### src/rtl/scan_mux.sv
// Registered N-channel signed mux with manual select and serial scan mode.
// Optional build macro SCAN_MUX_CONT_EN: gapless back-to-back scans while start stays high.
//
// state  | meaning
// S_IDLE | manual select (mode=0) or waiting for a scan start (mode=1)
// S_SCAN | emitting channel idx, one channel per cycle
module scan_mux #(
    parameter int WIDTH    = 3,
    parameter int CHANNELS = 3,
    parameter int SEL_W    = 2
) (
    input  logic                         clk,
    input  logic                         rst,
    input  logic [CHANNELS*WIDTH-1:0]    in_bus,
    input  logic                         mode,
    input  logic [SEL_W-1:0]             sel,
    input  logic                         start,
    output logic signed [WIDTH-1:0]      out,
    output logic                         out_valid,
    output logic [SEL_W-1:0]             cur_sel,
    output logic                         busy,
    output logic                         last
);

    localparam logic [0:0] S_IDLE = 1'b0;
    localparam logic [0:0] S_SCAN = 1'b1;

    localparam logic [SEL_W-1:0] LAST_IDX = SEL_W'(CHANNELS - 1);

    logic [0:0]              state;
    logic [SEL_W-1:0]        idx;
    logic signed [WIDTH-1:0] ch [CHANNELS];
    logic signed [WIDTH-1:0] man_val;
    logic                    man_hit;
    logic signed [WIDTH-1:0] scan_val;
    logic                    cont_go;

    for (genvar g = 0; g < CHANNELS; g++) begin : g_ch
        assign ch[g] = in_bus[g*WIDTH +: WIDTH];
    end

    // Loop-based decode keeps out-of-range selects from indexing past the array.
    always_comb begin
        man_val  = '0;
        man_hit  = 1'b0;
        scan_val = '0;
        for (int i = 0; i < CHANNELS; i++) begin
            if (sel == SEL_W'(i)) begin
                man_val = ch[i];
                man_hit = 1'b1;
            end
            if (idx == SEL_W'(i)) begin
                scan_val = ch[i];
            end
        end
    end

`ifdef SCAN_MUX_CONT_EN
    assign cont_go = start & mode;
`else
    assign cont_go = 1'b0;
`endif

    always_ff @(posedge clk) begin
        if (rst) begin
            state     <= S_IDLE;
            idx       <= '0;
            out       <= '0;
            out_valid <= 1'b0;
            cur_sel   <= '0;
            busy      <= 1'b0;
            last      <= 1'b0;
        end else begin
            case (state)
                S_IDLE: begin
                    last <= 1'b0;
                    if (!mode) begin
                        out       <= man_hit ? man_val : '0;
                        cur_sel   <= sel;
                        out_valid <= man_hit;
                    end else if (start) begin
                        state     <= S_SCAN;
                        idx       <= '0;
                        busy      <= 1'b1;
                        out_valid <= 1'b0;
                    end else begin
                        out_valid <= 1'b0;
                    end
                end
                S_SCAN: begin
                    out       <= scan_val;
                    cur_sel   <= idx;
                    out_valid <= 1'b1;
                    if (idx == LAST_IDX) begin
                        last <= 1'b1;
                        idx  <= '0;
                        if (!cont_go) begin
                            state <= S_IDLE;
                            busy  <= 1'b0;
                        end
                    end else begin
                        last <= 1'b0;
                        idx  <= idx + 1'b1;
                    end
                end
                default: begin
                    state <= S_IDLE;
                    idx   <= '0;
                    busy  <= 1'b0;
                end
            endcase
        end
    end

endmodule

### config.mk
export PLATFORM = ihp-sg13g2
export DESIGN_NAME = scan_mux
export DESIGN_NICKNAME = d
export VERILOG_FILES = /design/src/rtl/scan_mux.sv
export SDC_FILE = /design/constraint.sdc
export NUM_CORES = 1
export LEC_CHECK = 0
export BUFFER_PORTS_ARGS = -buffer_cell sg13g2_buf_4
export CORE_AREA = 20 20 83 86
export DETAILED_ROUTE_END_ITERATION = 8
export DIE_AREA = 0 0 103 106
export PLACE_DENSITY_LB_ADDON = 0.12
export SYNTH_ARGS = -nofsm -noshare
export SYNTH_HDL_FRONTEND = slang
export SYNTH_SLANG_ARGS = --single-unit
### constraint.sdc
create_clock -name clk -period 2.19 [get_ports clk]
set_input_delay 0.5475 -clock clk [delete_from_list [all_inputs] [get_ports clk]]
set_output_delay 0.5475 -clock clk [all_outputs]
set_load 0.005 [all_outputs]
==> summary.txt, run 1 <==
#FFs+latches synth -> 11
CTS Buf Count -> 3
TritonRoute pass-1 iters -> 3
Crit path time final -> 1.02 ns
Clock latency on the worst-skew pair -> 0.17 ns
TritonCTS sink count -> 11
RSZ-0062 raised after global routing -> no
CP Data Required Time -> 2.24 ns
Post-Synthesis Cells -> 72
DR vias -> 562
Ys Warns -> 1
Wire per inst -> 21.3 um
Die Height -> 106 um
GR Overflow Total -> 0
Hold Buf Count CTS -> 0
Clock network power share -> 0.169
Sw Share -> 0.180
DR iter-0 viols -> 42
Util after Layout -> 0.410
Diodes inserted -> 0
Die Wd -> 103 um
Row Count -> 16
Post-DRT Antenna Nets -> 0
Antenna violations before repair -> 0
Via-per-instance ratio -> 5.20
Core area -> 0.00377 sq mm
Clock tree buffer depth -> 2
CP max FO -> 7
Pin count of the biggest net entering global routing -> 9
Gr usage total -> 0.0321
Port bufs -> 22
Final Hold Violating Endpoints -> 0
Metal3 Wirelength -> 988 um
Setup CP Type -> flip-flop to flip-flop
Max Fclk -> 977 MHz
Worst slew pin tran -> 0.165 ns
First-pass GRT wire length -> 3.77 mm
Status -> completed
Combinational share of power -> 0.151
Cell internal pwr -> 351 uW
Fillers -> 253
Flop pwr share -> 0.680
Period utilisation layout -> 0.468
CP Capture Type -> flip-flop
Hold crit path type -> flip-flop to flip-flop
Placer Congestion -> 0.524
Peak supply drop -> 1.40 mV
Synth top area share -> 0.470
Placed wire-length estimate -> 1.94 mm
Post-synth cell types -> 22
Final WS setup -> 1.17 ns
Clock transition at path regs -> 0.07 ns
Io pins -> 23
WL Metal2 -> 1.29 mm
Number of global-route vias before repair -> 614
Area growth syn-to-layout -> 35.0%
CTS root buf -> buf_2
Setup Skew -> 0.00766 ns
Total Nets Final -> 124
Cell taking the most area after synthesis -> dfrbpq_1
Largest cells by area after synthesis -> dfrbpq_1 47%, o21ai_1 4.7%, nor2_1 4.4%
Final WL -> 2.30 mm
# DRC -> 0
Max-fanout violation count -> 0
Initial Util -> 0.304
Ratio of cells with drive above 1 in the final layout -> 0.269
Post-CTS Setup Inserts -> 0
Startpoint Class -> flip-flop
Setup TNS -> 0 ns
Fin. max-slew vios -> 0
Pre-CTS setup slack -> 0.991 ns
Die ar. -> 0.0109 sq mm
Synth Cell Area -> 0.00115 sq mm
Post-synthesis sequential area ratio -> 0.470
Tapcells -> 0
Syn avg cell area -> 15.9 sq um
TritonCTS clock tree -> done
CP Data Arrival Time -> 1.07 ns
Sw power -> 76.9 uW
Routed wl Metal4 -> 21 um
Pwr Density -> 277 mW/mm^2
H-tree levels -> 1
MaxCap Viol Count -> 0
Post-cts sizing count -> 0
Lkg Pwr -> 0.144 uW
Slew headroom -> 0.934
Final setup vio count -> 0
==> routing by layer <==
metal | vias up | GRT usage | part of all wire
Metal3 | 6 | 0.0494 | 0.43
Metal1 | 319 | - | -
Metal4 | 0 | 0 | 0.0091
Metal2 | 237 | 0.0841 | 0.56
Metal5 | - | 0 | 0
==> power by group through the flow <==
stage | Combinational (uW) | Clock, uW | Sequential (uW)
finish | 64.8 | 72.4 | 291
global route | 73.1 | 85.1 | 291
CTS | 65.8 | 76.1 | 291
global placement | 65.6 | 0 | 296
detailed placement | 65.5 | 0 | 297
floorplan | 34.4 | 0 | 295
==> Yosys cell counts <==
master,number
dfrbpq_1,11
nor2_1,7
o21ai_1,6
a21oi_1,5
nor2b_1,5
a22oi_1,4
inv_1,4
nand2_1,4
nor3_1,4
a221oi_1,3
and3_1,3
nor2b_2,3
nand2b_1,2
nand3b_1,2
or2_1,2
a21o_1,1
buf_1,1
buf_4,1
buf_8,1
mux2_1,1
nor3_2,1
tiehi,1
==> cells by family after synthesis <==
group / after synthesis / share of synthesized area
AO/OA/AOI/OAI: 19 / 0.174
flip-flops: 11 / 0.470
AND/OR/NAND/NOR: 33 / 0.275
other: 1 / 0.00633
buffers and inverters: 7 / 0.0586
multiplexers: 1 / 0.0158
==> cells in the final DEF (no fill, tap or decap), drive strengths merged <==
cell / netlist / layout
or2: 2 / 2
buf: 3 / 28
mux2: 1 / 1
and3: 3 / 3
nor2: 7 / 7
a21oi: 5 / 5
tiehi: 1 / 11
inv: 4 / 5
nand2: 4 / 4
a21o: 1 / 1
nor2b: 8 / 8
nand3b: 2 / 2
nor3: 5 / 5
dfrbpq: 11 / 11
a221oi: 3 / 3
nand2b: 2 / 2
a22oi: 4 / 4
o21ai: 6 / 6
==> registers in the layout, summed over array words and instances (netlist names) <==
signal and count:
busy 1, out_valid 1, cur_sel 2, out 3, state 1, idx 2
last 1
==> final timing paths <==
check,startpoint,endpoint,slack [ns],cells after the start
worst max-delay path,state,out[1],1.17,5
worst min-delay path,busy,busy,0.31,2
worst max register to register,state,out[1],1.17,5
worst min register to register,busy,busy,0.31,2
==> per-stage QoR <==
step	total power [uW]	cells	hold WS, ns	cell area (sq um)
6_report	428	108	0.314	1550
2_1_floorplan	329	82	0.285	1220
3_3_place_gp	362	104	0.295	1520
5_1_grt	449	108	0.356	1550
3_5_place_dp	362	104	0.299	1520
4_1_cts	433	108	0.320	1550
==> area by class of cell <==
cell class / count / area, sq um / share of cell area
sequential: 11 / 539 / 0.348
inverter: 4 / 21.8 / 0.0141
clock inverter: 1 / 5.44 / 0.00352
timing repair buffer: 25 / 341 / 0.220
tie: 11 / 79.8 / 0.0516
clock buffer: 3 / 27.2 / 0.0176
multi-input combinational: 53 / 533 / 0.345
==> worst max-delay path, cell delays in order, from the launching register on <==
cell	delay [ns]
dfrbpq_1	0.26
buf_1	0.17
nor3_2	0.06
a21o_1	0.13
a221oi_1	0.19
o21ai_1	0.08
Note: power is estimated with default switching activity, not from simulation.
==> inputs of run 2 (changes only) <==
--- a/config.mk
+++ b/config.mk
@@ -5,6 +5,7 @@
 export SDC_FILE = /design/constraint.sdc
 export NUM_CORES = 1
 export LEC_CHECK = 0
+export ABC_AREA = 1
 export BUFFER_PORTS_ARGS = -buffer_cell sg13g2_buf_4
 export CORE_AREA = 20 20 83 86
 export DETAILED_ROUTE_END_ITERATION = 8
==> constraint.sdc (replaced) <==
create_clock -name clk -period 0.9 [get_ports clk]
set_input_delay 0.225 -clock clk [delete_from_list [all_inputs] [get_ports clk]]
set_output_delay 0.225 -clock clk [all_outputs]
set_load 0.005 [all_outputs]
==> run 2 against run 1 <==
Against the previous run: synthesized cell count up 6.9%; global-route usage about the same; largest power group unchanged; power rose by 140%; critical path type unchanged; largest cell class unchanged; count of clock-buffer cells in the layout unchanged.
==> summary.txt, run 2 <==
Crit path time final -> 0.815 ns (-0.209 ns)
Status -> completed
Ratio of cells with drive above 1 in the final layout -> 0.254 (-0.0143)
MaxCap Viol Count -> 0 (unchanged)
Number of global-route vias before repair -> 610 (-0.65%)
Final setup vio count -> 0 (unchanged)
Reg-to-reg critical path endpoint -> out[1]
CP max FO -> 8 (+1)
# DRC -> 0 (unchanged)
CP Data Arrival Time -> 0.87 ns (-0.20 ns)
Slew headroom -> 0.938 (+0.00373)
CP cell instances -> buf_8, nor2_1, nand2_1, nand2_2, nand2_1, nand2_1, nor2_1, nor2b_1
TritonCTS clock tree -> done
Synth Cell Area -> 0.00107 sq mm (-6.6%)
Worst R2R Path Depth -> 8 (+3)
Post-synthesis sequential area ratio -> 0.503 (+0.0334)
Via-per-instance ratio -> 4.81 (-7.5%)
Post-DRT Antenna Nets -> 0 (unchanged)
Die Height -> 106 um (unchanged)
GR Overflow Total -> 0 (unchanged)
RSZ-0062 raised after global routing -> no
Synth Flop Type -> dfrbpq_1
Setup TNS -> 0 ns (unchanged)
DR vias -> 568 (+1.1%)
Clock latency on the worst-skew pair -> 0.17 ns (about the same)
Syn avg cell area -> 13.9 sq um (-13%)
Period utilisation layout -> 0.905 (+0.438)
DR iter-0 viols -> 55 (+31%)
Commonest non-fill, non-tap cell in the layout -> buf_4
Largest family of logic cells by synthesized area -> simple AND/OR/NAND/NOR gates
Max Fclk -> 1230 MHz (+26%)
H-tree levels -> 1 (unchanged)
Hold depth -> 2 (unchanged)
CTS root buf -> buf_2
Crit path largest cell delay -> 0.21 ns (-0.05 ns)
Slowest cell on the critical path -> dfrbpq_2
Post-synth cell types -> 15 (-32%)
Cell taking the most area after synthesis -> dfrbpq_1
Ys Warns -> 1 (unchanged)
Die Wd -> 103 um (unchanged)
Gr usage total -> 0.0323 (+0.000193)
Diodes inserted -> 0 (unchanged)
Placed insts -> 113 (+8.7%)
CTS Buf Count -> 3 (unchanged)
Initial Util -> 0.284 (-0.0202)
Area growth syn-to-layout -> 43.9%
Compound-gate portion of the synthesized area -> 0.105 (-0.0689)
Xor/xnor share of the synthesized area -> 0 (unchanged)
Final Hold Violating Endpoints -> 0 (unchanged)
Placer Congestion -> 0.523 (-0.19%)
Core area -> 0.00377 sq mm (unchanged)
Synth top area share -> 0.503 (+0.0334)
Worst slew pin tran -> 0.156 ns (-0.00935 ns)
Most frequent cells in the layout -> 22 x buf_4, 20 x nand2_1, 11 x nor2_1, 11 x tiehi
Startpoint Class -> flip-flop
Tapcells -> 0 (unchanged)
Biggest register -> out
Port bufs -> 22 (unchanged)
Critical Path Most Common Cell -> nand2_1
Post-synthesis simple-gate area fraction -> 0.310 (+0.0348)
Wire per inst -> 20.1 um (-5.5%)
Most common cell in the netlist -> nand2_1
Pin count of the biggest net entering global routing -> 9 (unchanged)
Die ar. -> 0.0109 sq mm (unchanged)
Max reg flops -> 3 (unchanged)
Row Count -> 16 (unchanged)
TritonRoute pass-1 iters -> 3 (unchanged)
Peak supply drop -> 2.58 mV (+84%)
Fin. max-slew vios -> 0 (unchanged)
Post-synth top cells -> 22 x nand2_1, 11 x dfrbpq_1, 11 x nor2_1
Max-fanout violation count -> 0 (unchanged)
Setup CP Type -> flip-flop to flip-flop
Pwr Density -> 674 mW/mm^2 (+140%)
Worst flop-to-flop path startpoint -> state
Post-Layout Cell Count -> 118 (+9.3%)
CP Capture Type -> flip-flop
Placed wire-length estimate -> 1.98 mm (+2.1%)
CP delay by family, top -> simple AND/OR/NAND/NOR gates
Io pins -> 23 (unchanged)
Clock transition at path regs -> 0.07 ns (about the same)
Largest cells by area after synthesis -> dfrbpq_1 50%, nand2_1 15%, nor2_1 7.5%
Fillers -> 253 (unchanged)
TritonCTS sink count -> 11 (unchanged)
CP Data Required Time -> 0.96 ns (-1.28 ns)
Worst R2R Setup Slack -> 0.09 ns (-1.08 ns)
Hold Buf Count CTS -> 0 (unchanged)
Hold path start -> sel[0]
Antenna violations before repair -> 0 (unchanged)
Total Nets Final -> 134 (+8.1%)
Clock tree buffer depth -> 2 (unchanged)
Multiplexer area fraction after synthesis -> 0 (-0.0158)
#FFs+latches synth -> 11 (unchanged)
First-pass GRT wire length -> 3.74 mm (-0.74%)
WHS Endpoint -> out_valid
Setup Skew -> 0.00306 ns (-0.00460 ns)
Hold crit path type -> input port to flip-flop
Post-Synthesis Cells -> 77 (+6.9%)
Final WL -> 2.37 mm (+3.2%)
Regs by FF count -> out: 3 flops, cur_sel: 2 flops, idx: 2 flops
CP Buf/Inv Count -> 1 (unchanged)
Lkg Pwr -> 0.145 uW (+0.67%)
[run 2: kinds of logic after synthesis]
| logic type | Yosys count |
|---|---|
| buffers and inverters | 11 |
| and+or+nand+nor | 43 |
| other | 1 |
| AOI/OAI and AO/OA | 11 |
| DFF | 11 |
[run 2: worst reg2reg max path, stage delays in order, from the launching register on]
cell and delay (ns):
dfrbpq_2 0.21, buf_8 0.08, nor2_1 0.09, nand2_1 0.09, nand2_2 0.06, nand2_1 0.05, nand2_1 0.04, nor2_1 0.04
nor2b_1 0.05
[run 2: repair_timing]
item	4_1_cts	5_1_grt
endpoints found under the setup margin	0	3
resized for setup	0	3
setup buffers	0	1
[run 2: area by class of cell]
class	instances	area [sq um]	share of cell area
tie cells	11	79.8	0.0518
multi-input cells	54	452	0.293
clock inverters	1	5.44	0.00353
clock buffers	3	27.2	0.0177
flip-flops and latches	11	541	0.351
inverters	9	49.0	0.0318
repair buffers	29	386	0.251
[run 2: worst max path at each step]
stage,from,to,slack [ns],cells past startpoint
2_1_floorplan,state,out[0],0.15,7
3_3_place_gp,sel[1],out[0],0.08,8
3_5_place_dp,sel[1],out[2],0.07,8
4_1_cts,state,out[0],0.05,8
5_1_grt,state,out[0],0.007,8
6_report,state,out[1],0.09,8
[run 2: per-layer routing]
metal,GRT usage,routed length (um)
Metal5,0,0
Metal3,0.0504,1010
Metal4,0,0
Metal2,0.0837,1360
[run 2: power by group]
group / internal (uW) / switching, uW
clock: 70.2 / 109
combinational: 84.8 / 70.3
sequential: 693 / 11.4
[run 2: through the flow]
stage               total power, uW  area (sq um)  hold WS (ns)  worst slack [ns]   util
floorplan                       782          1140         0.280             0.146      -
global placement                868          1490         0.288            0.0766  0.395
detailed placement              869          1490         0.290            0.0739  0.395
CTS                            1050          1520         0.219            0.0476  0.404
global route                   1090          1540         0.216           0.00739  0.408
finish                         1040          1540         0.226            0.0854  0.408
==> inputs of run 3 (changes only) <==
--- a/config.mk
+++ b/config.mk
@@ -8,9 +8,11 @@
 export ABC_AREA = 1
 export BUFFER_PORTS_ARGS = -buffer_cell sg13g2_buf_4
 export CORE_AREA = 20 20 83 86
+export CTS_BUF_LIST = sg13g2_buf_4 sg13g2_buf_8 sg13g2_buf_16
 export DETAILED_ROUTE_END_ITERATION = 8
 export DIE_AREA = 0 0 103 106
 export PLACE_DENSITY_LB_ADDON = 0.12
+export SETUP_SLACK_MARGIN = 0.5
 export SYNTH_ARGS = -nofsm -noshare
 export SYNTH_HDL_FRONTEND = slang
 export SYNTH_SLANG_ARGS = --single-unit
==> run 3 against run 2 <==
Against the previous run: die area did not move; combinational power rose by 14%; non-clock buffer count rose by 9; fmax rose by 5.5%; register-to-register slack improved by 0.04 ns; clock skew fell by 0.0027 ns; final cell count rose by 7.6%; routed wire length fell by 0.46%; critical path depth fell by 1; hold slack got worse by 0.015 ns; flip-flop and latch count did not move; largest power group unchanged.
==> summary.txt, run 3 (synthesis results as in run 2) <==
Status -> completed
Metal4 GRT Util -> 0 (unchanged)
Max reg flops -> 3 (unchanged)
GR Overflow Total -> 0 (unchanged)
Placer Congestion -> 0.507 (-3.1%)
CTS Buf Count -> 3 (unchanged)
Initial Util -> 0.284 (unchanged)
Area growth syn-to-layout -> 58.0%
Antenna violations before repair -> 0 (unchanged)
Wire per inst -> 18.6 um (-7.5%)
Placed wire-length estimate -> 1.89 mm (-4.2%)
Die Height -> 106 um (unchanged)
Ratio of cells with drive above 1 in the final layout -> 0.315 (+0.0607)
CP Capture Type -> flip-flop
Port bufs -> 22 (unchanged)
Metal2 usage -> 0.0749 (-0.00874)
Worst slew pin tran -> 0.125 ns (-0.0304 ns)
Core area -> 0.00377 sq mm (unchanged)
Final setup vio count -> 0 (unchanged)
TritonCTS sink count -> 11 (unchanged)
First-pass GRT wire length -> 3.59 mm (-4.1%)
Slowest cell on the critical path -> dfrbpq_2
Final WL -> 2.36 mm (-0.46%)
Tapcells -> 0 (unchanged)
MaxCap Viol Count -> 0 (unchanged)
Diodes inserted -> 0 (unchanged)
# DRC -> 0 (unchanged)
Setup TNS -> 0 ns (unchanged)
Gr usage total -> 0.0311 (-0.00116)
Via-per-instance ratio -> 4.75 (-1.4%)
Peak supply drop -> 4.66 mV (+81%)
Crit path time final -> 0.772 ns (-0.0422 ns)
DR iter-0 viols -> 69 (+25%)
CP Data Required Time -> 0.95 ns (about the same)
Setup Skew -> 0.000393 ns (-0.00267 ns)
Number of global-route vias before repair -> 596 (-2.3%)
Lkg Pwr -> 0.139 uW (-4.2%)
Die ar. -> 0.0109 sq mm (unchanged)
Crit path largest cell delay -> 0.22 ns (about the same)
CP Data Arrival Time -> 0.82 ns (-0.05 ns)
Pwr Density -> 668 mW/mm^2 (-0.85%)
Regs by FF count -> out: 3 flops, cur_sel: 2 flops, idx: 2 flops
Clock latency on the worst-skew pair -> 0.17 ns (about the same)
Row Count -> 16 (unchanged)
Hold Buf Count CTS -> 0 (unchanged)
Clock transition at path regs -> 0.04 ns (-0.03 ns)
DR vias -> 603 (+6.2%)
H-tree levels -> 1 (unchanged)
Period utilisation layout -> 0.858 (-0.0469)
Fin. max-slew vios -> 0 (unchanged)
Startpoint Class -> flip-flop
Most Used Layer, Global Route -> Metal2
Grt Metal3 use -> 0.0527 (+0.00230)
Max-fanout violation count -> 0 (unchanged)
Commonest non-fill, non-tap cell in the layout -> nand2_1
RSZ-0062 raised after global routing -> yes
Hold crit path type -> input port to flip-flop
Hold depth -> 2 (unchanged)
Final Hold Violating Endpoints -> 0 (unchanged)
CP cell instances -> buf_8, nand3_1, nand2_2, nand2_1, nand2_1, nor2_1, nor2_1
Post-DRT Antenna Nets -> 0 (unchanged)
CTS root buf -> buf_4
Setup CP Type -> flip-flop to flip-flop
Multi-input logic area -> 459 sq um (+1.6%)
Register area -> 548 sq um (+1.3%)
TritonCTS clock tree -> done
Total Nets Final -> 143 (+6.7%)
CP max FO -> 5 (-3)
Max Fclk -> 1290 MHz (+5.5%)
Biggest register -> out
Clock tree buffer depth -> 2 (unchanged)
Most frequent cells in the layout -> 21 x nand2_1, 20 x buf_4, 13 x buf_1
Fin area -> 0.00169 sq mm (+9.8%)
Pin count of the biggest net entering global routing -> 9 (unchanged)
Die Wd -> 103 um (unchanged)
Post-place instance area -> 0.00149 sq mm (-0.12%)
Worst R2R Path Depth -> 7 (-1)
Worst hold slack -> 0.211 ns (-0.0153 ns)
Slew headroom -> 0.950 (+0.0121)
Fillers -> 250 (-1.2%)
Io pins -> 23 (unchanged)
TritonRoute pass-1 iters -> 4 (+1)
## run 3: changes by cell type in the layout (fill, tap and decap cells not counted), sizes merged
| cell | delta |
|---|---|
| buf | +9 |
## run 3: area by class of cell
class                      instances  area share
tie                               11      0.0472
inverter                           9      0.0322
timing repair buffer              38       0.296
clock buffer                       3      0.0258
clock inverter                     1     0.00322
multi-input combinational         54       0.271
sequential                        11       0.324
## run 3: final timing paths
| check | slack (ns) | endpoint | start |
|---|---|---|---|
| setup / recovery | 0.13 | out[0] | state |
| hold / removal | 0.21 | idx[1] | rst |
| setup reg to reg | 0.13 | out[0] | state |
| hold reg to reg | 0.35 | idx[0] | idx[0] |
## run 3: critical path, delay by kind of cell (launching register included)
family / cells / cell delay [ns]
buffers and inverters: 1 / 0.09
flip-flops: 1 / 0.22
AND/OR/NAND/NOR: 6 / 0.35
## run 3: timing repair
item / CTS / global route
gates resized for setup: 5 / 10
pin swaps: 2 / 2
setup buffers: 8 / 3
endpoints found under the hold margin: 0 / 0
endpoints found under the setup margin: 19 / 19
## run 3: layer usage
metal   routed length [um]  share of wire
Metal5                   0              0
Metal4                  20         0.0085
Metal3                1090           0.46
Metal2                1250           0.53
## run 3: stage by stage
step	std cells	power [uW]	setup slack, ns	util
finish	127	1130	0.128	0.448
global placement	112	869	0.0780	0.395
global route	127	1180	0.0531	0.448
CTS	124	1130	0.127	0.430
detailed placement	112	868	0.0690	0.395
floorplan	87	786	0.183	-
## run 3: where the power goes
part	switching (uW)	internal [uW]	total [uW]
clock network	111	126	237
registers	14.8	701	716
logic	71.7	105	177
